[src/rtl/matrix_coef_loader.sv]
// Coefficient loader for a 3x3 sign-magnitude matrix: words fill a shadow bank and are swapped into the active bank on frame_sync.
// Optional trailing XOR checksum word is enabled by defining COEF_CHECKSUM_EN.
module matrix_coef_loader #(
  parameter int MSIZE = 9,
  parameter int UNITY = 128
) (
  input  logic             clock,
  input  logic             rst_n,
  input  logic             load_start,
  input  logic [MSIZE-1:0] coef_in,
  input  logic             coef_valid,
  output logic             coef_ready,
  input  logic             frame_sync,
  output logic [MSIZE-1:0] M00,
  output logic [MSIZE-1:0] M01,
  output logic [MSIZE-1:0] M02,
  output logic [MSIZE-1:0] M10,
  output logic [MSIZE-1:0] M11,
  output logic [MSIZE-1:0] M12,
  output logic [MSIZE-1:0] M20,
  output logic [MSIZE-1:0] M21,
  output logic [MSIZE-1:0] M22,
  output logic             upd_done,
  output logic             busy,
  output logic             err
);

`ifdef COEF_CHECKSUM_EN
  typedef enum logic [1:0] {IDLE, LOAD, CHK, PEND} state_t;
`else
  typedef enum logic [1:0] {IDLE, LOAD, PEND} state_t;
`endif

  localparam logic [MSIZE-1:0] UNITY_W = MSIZE'(UNITY);
  localparam logic [MSIZE-1:0] NEG_ZERO = {1'b1, {(MSIZE-1){1'b0}}};

  state_t           state_q, state_d;
  logic [3:0]       idx_q;
  logic [MSIZE-1:0] shadow_q [9];
  logic [MSIZE-1:0] active_q [9];
  logic             upd_q;
  logic             accept;
  logic             lastWord;
  logic [MSIZE-1:0] normWord;

  assign accept   = coef_valid && coef_ready;
  assign lastWord = (idx_q == 4'd8);
  assign normWord = (coef_in == NEG_ZERO) ? '0 : coef_in;

`ifdef COEF_CHECKSUM_EN
  logic [MSIZE-1:0] csum_q;
  logic             err_q;
  logic             csumOk;
  assign csumOk = (coef_in == csum_q);
  assign err    = err_q;
`else
  assign err = 1'b0;
`endif

  always_ff @(posedge clock or negedge rst_n) begin
    if (!rst_n) state_q <= IDLE;
    else        state_q <= state_d;
  end

  // load_start restarts from any state and beats a word accepted in the same cycle
  always_comb begin
    state_d = state_q;
    if (load_start) begin
      state_d = LOAD;
    end else begin
      case (state_q)
`ifdef COEF_CHECKSUM_EN
        LOAD:    if (accept && lastWord) state_d = CHK;
        CHK:     if (accept) state_d = csumOk ? PEND : IDLE;
`else
        LOAD:    if (accept && lastWord) state_d = PEND;
`endif
        PEND:    if (frame_sync) state_d = IDLE;
        default: state_d = state_q;
      endcase
    end
  end

  always_comb begin
    coef_ready = 1'b0;
    busy       = 1'b0;
    case (state_q)
      LOAD: begin coef_ready = 1'b1; busy = 1'b1; end
`ifdef COEF_CHECKSUM_EN
      CHK:  begin coef_ready = 1'b1; busy = 1'b1; end
`endif
      PEND: busy = 1'b1;
      default: ;
    endcase
  end

  // Both banks come out of reset as the identity so a dropped load can never swap in garbage
  always_ff @(posedge clock or negedge rst_n) begin
    if (!rst_n) begin
      idx_q <= '0;
      upd_q <= 1'b0;
      for (int i = 0; i < 9; i++) begin
        shadow_q[i] <= (i == 0 || i == 4 || i == 8) ? UNITY_W : '0;
        active_q[i] <= (i == 0 || i == 4 || i == 8) ? UNITY_W : '0;
      end
`ifdef COEF_CHECKSUM_EN
      csum_q <= '0;
      err_q  <= 1'b0;
`endif
    end else begin
      upd_q <= 1'b0;
      if (load_start) begin
        idx_q <= '0;
`ifdef COEF_CHECKSUM_EN
        csum_q <= '0;
        err_q  <= 1'b0;
`endif
      end else begin
        if (state_q == LOAD && accept) begin
          shadow_q[idx_q] <= normWord;
          idx_q           <= lastWord ? 4'd0 : idx_q + 4'd1;
`ifdef COEF_CHECKSUM_EN
          csum_q <= csum_q ^ coef_in;
`endif
        end
`ifdef COEF_CHECKSUM_EN
        if (state_q == CHK && accept && !csumOk) err_q <= 1'b1;
`endif
        if (state_q == PEND && frame_sync) begin
          active_q <= shadow_q;
          upd_q    <= 1'b1;
        end
      end
    end
  end

  assign upd_done = upd_q;
  assign M00 = active_q[0];
  assign M01 = active_q[1];
  assign M02 = active_q[2];
  assign M10 = active_q[3];
  assign M11 = active_q[4];
  assign M12 = active_q[5];
  assign M20 = active_q[6];
  assign M21 = active_q[7];
  assign M22 = active_q[8];

endmodule

[config.mk]
export PLATFORM = asap7
export DESIGN_NAME = matrix_coef_loader
export DESIGN_NICKNAME = d
export VERILOG_FILES = /design/src/rtl/matrix_coef_loader.sv
export SDC_FILE = /design/constraint.sdc
export NUM_CORES = 1
export LEC_CHECK = 0
export ABC_AREA = 1
export BUFFER_PORTS_ARGS = -buffer_cell BUFx4_ASAP7_75t_R
export CAP_MARGIN = 20
export CORE_ASPECT_RATIO = 0.8
export CORE_UTILIZATION = 64
export CORNER = BC
export CTS_CLUSTER_DIAMETER = 40
export CTS_CLUSTER_SIZE = 25
export DETAILED_ROUTE_END_ITERATION = 7
export PLACE_DENSITY = 0.88
export SLEW_MARGIN = 5
export SYNTH_ARGS = -nofsm -noshare
export SYNTH_HDL_FRONTEND = slang
export SYNTH_SLANG_ARGS = --single-unit
[constraint.sdc]
# times in ps, capacitances in fF
create_clock -name clock -period 313 [get_ports clock]
set_clock_uncertainty 15 [all_clocks]
set_input_delay 0 -clock clock [delete_from_list [all_inputs] [get_ports clock]]
set_output_delay 0 -clock clock [all_outputs]
set_load 2 [all_outputs]
==> results.md, run 1 <==
* Status: complete, no violations
* First-pass GRT wire length at roughly 4000 um
* Final cell count without fillers at about 1300
* Clock slew at reported path FFs at approximately 14 ps
* Final slew viol count at 0
* Worst Slack Setup Final at between 40 and 50 ps
* Number of vias per cell at 6.63
* Synth-to-Final Area Change at 21.6%
* Worst Path Max Fanout at 61
* Syn avg cell area at ~0.15 um2
* Gpl congestion at between 0.5 and 0.6
* Placed cells at approximately 1200
* CP endpoint: M12[4]$_DFFE_PN0P_
* Fillers at around 800
* Residual DRC count at 0
* Worst r2r path cells at 6
* # setup viols final at 0
* Skew-Pair Late Insertion Delay at 64 ps
* Yosys reg bits at 169
* Max-slew headroom at between 20% and 30%
* Final Cycle Share at ~85%
* Share of cells above drive strength 1 at 25.4%
* Post-route ant nets at 0
* Async SR Flop Fraction at 100%
* GRT overflow at 0
* Sequential element share of the synthesized area at 50.3%
* Root Driver: BUFx4
* Post-synth top cells: DFFASRHQNx1 (169), INVx1 (164), NOR2x1 (98)
* Top area cells in the synthesized netlist: DFFASRHQNx1 (50%), NAND3x1 (9.1%), NAND2x2 (7.2%), OAI21x1 (6.9%), NOR2x1 (6.7%)
* CP Launch Type: register
* WL M2 at 793 um
* WL/cell at slightly below 2 um
* Starting DRT DRC Count at 218
* Worst Path Class, Setup: register to register
* Pre-CTS WS at just under 70 ps
* Worst reg2reg setup slack at about 48 ps
* WP data arrival at about 300 ps
* Core ar. at 195 um2
* DRT Pass-1 Iters at 4
* TritonCTS clock tree: done
* Hold/Removal Path Class: input pin to register
* CP required at between 300 and 400 ps
* Area of the die at about 260 um2
* Cts repair resizes at 0
* Htree depth at 4
* Post-Syn Instances at 832
* CTS Sinks at roughly 170
* Min cycle time layout at ~270 ps
* Core Rows at 46
* Yosys warnings at 1
* Crit path from: state_q[1]$_DFFE_PN0P_
* Max-Cap Viols at 0
* Initial Utilization at between 60% and 70%
* Setup TNS at 0 ps
* Largest net degree at the start of global routing at 62
* M4 routed WL at between 300 and 400 um
* ANT cells at 0
* Global Route Usage Sum at between 10% and 20%
* Most frequent cell after synthesis: DFFASRHQNx1
* Leakage power at slightly below 80 nW
* Via total after detailed routing at between 8000 and 9000
* Worst Setup End Kind: register
* Sequential Area at ~64 um2
* Cell accounting for the most synthesized area: DFFASRHQNx1
* Hold_buf cts at 60
* Slew @ Worst Pin at around 230 ps
* Worst vdd ir at between 7000 and 8000 uV
* Post-synth top area share at between 50% and 60%
* Die width at 17.8 um
* Most used DFF post-synth: DFFASRHQNx1
* Worst-case clock buffer depth at 2
* Die height at approximately 15 um
* Final Hold Viols at 0
* Area of the multi-input gates at 50.8 um2
* DRT Wirelength at approximately 2400 um
* Final Net Count at 1161
* WL M3 at between 1000 and 1500 um
* DPL Wire Length at roughly 1600 um
* Launch point of the worst reg-to-reg path: state_q[1]$_DFFE_PN0P_
* Highest clock rate at 3770 MHz
* IO buf count at a little under 100
* Reg-to-Reg End: M12[4]$_DFFE_PN0P_
* Vias in the first global route at 7805
* Mapped Area at 127 um2
* Number of post-CTS setup repair buffers at 0
* Hold slack at roughly 3.7 ps
* Num CTS Buffers at 17
* Distinct cells, synth at 25
* IO Count at just under 100
* Pwr/cell area at roughly 12000 mW/mm2
* Unrepaired setup endpoints after global routing: no
==> registers in the layout (all words and copies together) (netlist names) <==
name      count
M12           9
idx_q         4
M21           9
M22           9
M10           9
M20           9
M00           9
M02           9
M11           9
shadow_q     81
state_q       2
M01           9
upd_done      1
==> worst max-delay path, cell delays in order, from the launching register on <==
cell         delay [ps]
DFFASRHQNx1          57
INVx2                17
AND3x1               29
NAND2x2              29
BUFx24               34
NOR2x1               18
AO21x1               15
==> per-layer routing <==
metal / share of wire [%] / GRT usage [%] / up-vias
M3: 52 / 24.9 / 653
M7: 0 / 0 / -
M1: - / - / 2990
M6: 0 / 0 / 0
M4: 13 / 3.44 / 73
M5: 2.5 / 2.41 / 0
M2: 32 / 27.7 / 4590
==> cell usage in the layout (no fill, tap or decap), drive strengths merged <==
cell,n
INV,178
NOR2,99
AOI21,11
TIEHI,169
AND2,3
NAND2,84
AO21,81
XOR2,3
NOR3,2
OAI21,75
BUF,205
NAND3,73
DFFASRHQN,169
OA21,3
AO22,2
AND3,2
TIELO,1
==> cells by family (layout without fill, tap and decap cells) <==
logic type / after synthesis / in the layout / synth area share (%)
other cells: 2 / 170 / 0.0687
xor+xnor: 3 / 3 / 0.378
flops: 169 / 169 / 50.3
buf+inv: 223 / 383 / 9.71
compound gates: 172 / 172 / 13.9
simple gates: 263 / 263 / 25.6
==> final cells by class <==
type | count | area share (%)
Timing Repair Buffer | 182 | 11.0
Sequential cell | 169 | 41.4
Tie cell | 170 | 4.81
Inverter | 169 | 4.83
Clock buffer | 23 | 2.97
Clock inverter | 9 | 0.462
Tap cell | 92 | 1.73
Multi-Input combinational cell | 438 | 32.8
==> per-stage QoR <==
step | instance area, um2 | utilization, % | total power, mW
3_5_place_dp | 145 | 74.3 | 1.08
2_1_floorplan | 135 | - | 1.03
4_1_cts | 155 | 79.3 | 1.82
5_1_grt | 155 | 79.3 | 1.87
6_report | 155 | 79.3 | 1.83
3_3_place_gp | 145 | 74.3 | 1.08
==> worst min path at each step <==
stage | from | to | depth (start not counted)
3_5_place_dp | rst_n | M20[4]$_DFFE_PN0P_ | 1
4_1_cts | frame_sync | state_q[1]$_DFFE_PN0P_ | 7
2_1_floorplan | rst_n | M00[7]$_DFFE_PN1P_ | 0
6_report | coef_valid | idx_q[2]$_DFFE_PN0P_ | 6
3_3_place_gp | rst_n | M20[4]$_DFFE_PN0P_ | 1
5_1_grt | frame_sync | state_q[1]$_DFFE_PN0P_ | 7
==> power by group <==
group          leakage (nW)  internal [mW]  total, mW  switching [mW]
logic                  56.4          0.130      0.392           0.262
clock network          4.85          0.424      0.737           0.314
registers              17.5          0.630      0.695          0.0652
total                  78.8           1.18       1.83           0.641
No activity file was read; power rests on OpenSTA's default activity.
==> run 2, diff against run 1 <==
- CORE_UTILIZATION: 64 -> 54
- PLACE_DENSITY: 0.88 -> 0.79
- clock period: 313 -> 220 ps (I/O delays scaled with it)
==> results.md, run 2 (synthesis results as in run 1) <==
* Min cycle time layout at 212 ps (-53.0 ps)
* Share of cells above drive strength 1 at 26.3% (+0.89 points)
* Residual DRC count at 0 (unchanged)
* DRT Wirelength at 2310 um (-5.5%)
* Design area at 158 um2 (+1.9%)
* Die height at 15.7 um (+7.7%)
* Reg-to-Reg End: M00[3]$_DFFE_PN0P_
* Crit-path max cell delay at 57 ps (about the same)
* TritonCTS clock tree: done
* Worst path slowest cell: DFFASRHQNx1
* Violated checks: negative hold slack
* Slew @ Worst Pin at 192 ps (-36.0 ps)
* Worst reg2reg setup slack at 8 ps (-40 ps)
* Commonest cells after routing, fill and taps aside: DFFASRHQNx1 (169), TIEHIx1 (169), INVx1 (164), NOR2x1 (98), BUFx4 (98)
* Post-route ant nets at 0 (unchanged)
* First-pass GRT wire length at 3820 um (-3.9%)
* CTS Sinks at 169 (unchanged)
* Number of vias per cell at 6.33 (-4.6%)
* Worst vdd ir at 8040 uV (+12%)
* Leakage power at 82.7 nW (+5.0%)
* Reg with most FFs: shadow_q
* Pwr/cell area at 16600 mW/mm2 (+41%)
* Synth-to-Final Area Change at 23.8%
* Root Driver: BUFx4
* Fillers at 1123 (+40%)
* DP Area at 148 um2 (+2.1%)
* Initial Utilization at 55.1% (-10 points)
* Top delay family on crit path: flip-flops
* Unrepaired setup endpoints after global routing: no
* Vias in the first global route at 7602 (-2.6%)
* DPL Wire Length at 1600 um (+0.48%)
* Skew-Pair Late Insertion Delay at 63 ps (about the same)
* DRT Pass-1 Iters at 4 (unchanged)
* CP required at 252 ps (-93 ps)
* Worst Path Max Fanout at 40 (-34%)
* ANT cells at 0 (unchanged)
* # setup viols final at 0 (unchanged)
* Final Cycle Share at 96.4% (+12 points)
* Area of the die at 302 um2 (+16%)
* Max-Cap Viols at 0 (unchanged)
* Setup TNS at 0 ps (unchanged)
* CP Launch Type: register
* GRT overflow at 0 (unchanged)
* Launch point of the worst reg-to-reg path: state_q[1]$_DFFE_PN0P_
* Final slew viol count at 0 (unchanged)
* WP data arrival at 244 ps (-53 ps)
* Die width at 19.2 um (+7.9%)
* Final Net Count at 1175 (+1.2%)
* IO Count at 99 (unchanged)
* WL/cell at 1.82 um (-7.1%)
* Worst-case clock buffer depth at 2 (unchanged)
* Hold/Removal Path Class: input pin to async pin
* Max reg flops at 81 (unchanged)
* Final Hold Viols at 2 (+2)
* Hold slack at -6.77 ps (-10.5 ps)
* Starting DRT DRC Count at 221 (+1.4%)
* Core ar. at 231 um2 (+18%)
* Max-slew headroom at 40.1% (+11 points)
* Worst Setup End Kind: register
* Highest clock rate at 4710 MHz (+25%)
* Worst Path Class, Setup: register to register
* Core Rows at 50 (+8.7%)
* Clock slew at reported path FFs at 13 ps (-2 ps)
* Num CTS Buffers at 17 (unchanged)
* Gpl congestion at 0.565 (-3.1%)
* Status: finished, violations left
* Largest net degree at the start of global routing at 47 (-24%)
* Htree depth at 4 (unchanged)
* Global Route Usage Sum at 9.90% (-2.1 points)
* IO buf count at 97 (unchanged)
* Worst r2r path cells at 6 (unchanged)
* Sum of buffers and inverters on the critical path at 2 (unchanged)
* Critical path, cell by cell: INVx2 -> AND3x1 -> NAND2x2 -> BUFx24 -> NOR2x1 -> AO21x1
* Via total after detailed routing at 8059 (-3.0%)
-- run 2: changes by cell type in the layout (fill, tap and decap cells not counted), sizes merged --
| cell | before | now |
|---|---|---|
| BUF | 205 | 221 |
| INV | 178 | 175 |
| CKINVDC | 0 | 1 |
-- run 2: worst min-delay path, cell delays in order --
cell and delay [ps]:
BUFx2 10, BUFx2 11, BUFx2 11, BUFx4 16, BUFx2 52
-- run 2: per-stage QoR --
stage	cells	utilization, %	setup WS, ps	power [mW]	hold slack (ps)
2_1_floorplan	1000	-	16.1	1.47	-40.8
3_3_place_gp	1189	64.1	12.8	1.55	-0.441
3_5_place_dp	1189	64.1	9.53	1.55	1.65
4_1_cts	1271	68.1	7.03	2.62	0.0786
5_1_grt	1274	68.2	6.30	2.69	0.945
6_report	1274	68.2	7.88	2.62	-6.77
-- run 2: layout make-up --
type	instances	area [um2]	area share (%)
clock buffers	25	4.69	2.98
clock inverters	7	0.846	0.537
inverters	169	7.48	4.75
multi-input cells	438	50.8	32.2
flip-flops and latches	169	64.1	40.7
well taps	100	2.92	1.85
tie cells	170	7.44	4.72
repair buffers	196	19.4	12.3
-- run 2: worst max-delay path by stage --
stage	start	end	slack [ps]	depth (start not counted)
after floorplan	state_q[1]$_DFFE_PN0P_	shadow_q[18]$_DFFE_PN0P_	16	6
after global placement	state_q[1]$_DFFE_PN0P_	shadow_q[56]$_DFFE_PN0P_	13	6
after detailed placement	state_q[1]$_DFFE_PN0P_	shadow_q[57]$_DFFE_PN0P_	10	6
after CTS	state_q[1]$_DFFE_PN0P_	shadow_q[57]$_DFFE_PN0P_	7	6
after global routing	state_q[1]$_DFFE_PN0P_	M11[1]$_DFFE_PN0P_	6	6
final	state_q[1]$_DFFE_PN0P_	M00[3]$_DFFE_PN0P_	8	6
-- run 2: per-layer routing --
| layer | wire [um] | global-route usage, % |
|---|---|---|
| M6 | 0 | 0 |
| M7 | 0 | 0 |
| M5 | 69 | 2.41 |
| M2 | 842 | 23.9 |
| M4 | 271 | 2.57 |
| M3 | 1130 | 19.7 |
-- run 2: what timing repair did --
item                                   CTS  global route
setup endpoints to repair                0             2
endpoints found under the hold margin  266             2
setup buffers                            0             2
hold buffers                            50             1
gates resized for setup                  0             0
-- run 2: power by group --
group          internal (mW)  leakage [nW]  total (mW)  switching (mW)
Sequential             0.897          17.5       0.987          0.0906
Combinational          0.198          60.3       0.572           0.374
Clock                  0.609          4.89        1.06           0.448
Total                   1.70          82.7        2.62           0.913
==> run 3, diff against run 2 <==
==> constraint.sdc (replaced) <==
# times in ps, capacitances in fF
create_clock -name clock -period 220 [get_ports clock]
set_clock_uncertainty 15 [all_clocks]
set_input_delay 44 -clock clock [delete_from_list [all_inputs] [get_ports clock]]
set_output_delay 44 -clock clock [all_outputs]
set_load 2 [all_outputs]
==> results.md, run 3 (synthesis results as in run 1) <==
* Post-route ant nets at 0 (unchanged)
* Starting DRT DRC Count at 195 (-12%)
* Critical path, cell by cell: XOR2x2 -> BUFx6f
* Largest net degree at the start of global routing at 50 (+6.4%)
* WL M2 at 833 um (-1.1%)
* Gpl congestion at 0.558 (-1.2%)
* Synth-to-Final Area Change at 21.9%
* Num CTS Buffers at 17 (unchanged)
* Status: complete, no violations
* Worst Path Class, Setup: register to primary output
* DPL Wire Length at 1650 um (+3.0%)
* # setup viols final at 0 (unchanged)
* CP Launch Type: register
* DRT Wirelength at 2360 um (+1.9%)
* Leakage power at 80.7 nW (-2.5%)
* WL/cell at 1.90 um (+4.8%)
* Global Route Usage Sum at 9.90% (about the same)
* Final Cycle Share at 98.2% (+1.7 points)
* DP Area at 148 um2 (+0.22%)
* Clock slew at reported path FFs at 14 ps (about the same)
* Vias in the first global route at 7483 (-1.6%)
* WL M3 at 1140 um (+1.2%)
* Residual DRC count at 0 (unchanged)
* Share of cells above drive strength 1 at 24.1% (-2.3 points)
* Worst r2r path cells at 8 (+2)
* Root Driver: BUFx4
* Slew @ Worst Pin at 97.8 ps (-93.7 ps)
* IO Count at 99 (unchanged)
* Die height at 15.7 um (unchanged)
* Final slew viol count at 0 (unchanged)
* Worst Setup End Kind: primary output
* CP required at 161 ps (-91 ps)
* Design area at 155 um2 (-1.6%)
* IO buf count at 97 (unchanged)
* Initial Utilization at 55.1% (unchanged)
* Skew-Pair Late Insertion Delay at 63 ps (about the same)
* Min cycle time layout at 216 ps (+3.82 ps)
* Hold/Removal Path Class: input pin to register
* Pwr/cell area at 16800 mW/mm2 (+1.1%)
* Setup TNS at 0 ps (unchanged)
* CTS Sinks at 169 (unchanged)
* First-pass GRT wire length at 3790 um (-0.78%)
* Unrepaired setup endpoints after global routing: yes
* Via total after detailed routing at 8010 (-0.61%)
* Final Net Count at 1140 (-3.0%)
* Launch point of the worst reg-to-reg path: state_q[0]$_DFFE_PN0P_
* ANT cells at 0 (unchanged)
* Max reg flops at 81 (unchanged)
* Worst-case clock buffer depth at 2 (unchanged)
* Reg-to-Reg End: shadow_q[60]$_DFFE_PN0P_
* Worst vdd ir at 6710 uV (-16%)
* M4 routed WL at 310 um (+14%)
* Core ar. at 231 um2 (unchanged)
* TritonCTS clock tree: done
* Number of vias per cell at 6.46 (+2.2%)
* Highest clock rate at 4630 MHz (-1.8%)
* Reg with most FFs: shadow_q
* CP endpoint: busy
* Core Rows at 50 (unchanged)
* Worst path slowest cell: DFFASRHQNx1
* DRT Pass-1 Iters at 4 (unchanged)
* Worst Path Max Fanout at 3 (-93%)
* Max-slew headroom at 69.4% (+29 points)
* Htree depth at 4 (unchanged)
* WP data arrival at 157 ps (-87 ps)
* Commonest cells after routing, fill and taps aside: DFFASRHQNx1 (169), TIEHIx1 (169), INVx1 (164), NOR2x1 (98), BUFx4 (96)
* Crit path from: state_q[1]$_DFFE_PN0P_
* GRT overflow at 0 (unchanged)
* Area of the die at 302 um2 (unchanged)
* Worst reg2reg setup slack at 8 ps (about the same)
* Final Hold Viols at 0 (-2)
* Die width at 19.2 um (unchanged)
* Max-Cap Viols at 0 (unchanged)
* Crit-path max cell delay at 50 ps (-7 ps)
run 3: worst min path at each step:
stage                                        from                 endpoint  slack (ps)  depth (start not counted)
after floorplan                             rst_n       M00[7]$_DFFE_PN1P_           3                          0
after global routing                   coef_in[8]  shadow_q[8]$_DFFE_PN0P_           8                          6
final                                  coef_in[8]  shadow_q[8]$_DFFE_PN0P_           9                          6
after CTS                              coef_in[0]  shadow_q[0]$_DFFE_PN0P_           8                          4
after global placement    shadow_q[4]$_DFFE_PN0P_  shadow_q[4]$_DFFE_PN0P_          26                          1
after detailed placement  shadow_q[4]$_DFFE_PN0P_  shadow_q[4]$_DFFE_PN0P_          26                          1
run 3: critical path, delay by kind of cell, from the launching register on:
kind	cells	cell delay (ps)
xor gates and xnor gates	1	31
buffers and inverters	1	13
DFF	1	50
run 3: area by class of cell:
| class | count | area (um2) |
|---|---|---|
| fillers | 1148 | 76.0 |
| flip-flops and latches | 169 | 64.1 |
| multi-input cells | 438 | 50.8 |
| repair buffers | 161 | 16.7 |
| inverters | 169 | 7.48 |
| tie cells | 170 | 7.44 |
| clock buffers | 22 | 4.36 |
| well taps | 100 | 2.92 |
| clock inverters | 10 | 1.37 |
run 3: where the power goes:
| group | total, mW | internal (mW) | switching (mW) |
|---|---|---|---|
| clock network | 1.06 | 0.582 | 0.474 |
| logic | 0.562 | 0.189 | 0.373 |
| registers | 0.985 | 0.896 | 0.0883 |
run 3: metal layers:
layer / global-route usage (%) / part of all wire, % / up-vias
M2: 23.6 / 35 / 4446
M4: 3.01 / 13 / 83
M1: - / - / 2949
M5: 2.59 / 2.8 / 2
M3: 19.5 / 49 / 528
M7: 0 / 0.085 / -
M6: 0 / 0 / 2
run 3: timing repair:
item | in CTS | in global routing
hold buffers | 9 | 0
endpoints found under the setup margin | 2 | 7
hold endpoints to repair | 37 | 0
pin swaps | 1 | 0
setup buffers | 2 | 1
gates resized for setup | 1 | 3
run 3: stage by stage:
step	hold slack [ps]	setup WS, ps	cells	total power, mW	utilization [%]
after global placement	25.6	19.0	1196	1.55	64.2
after detailed placement	26.0	17.9	1196	1.56	64.2
after global routing	7.97	-1.43	1239	2.68	67.1
after floorplan	3.21	16.1	1000	1.47	-
after CTS	7.55	0.773	1238	2.61	67.0
final	9.42	4.07	1239	2.60	67.1
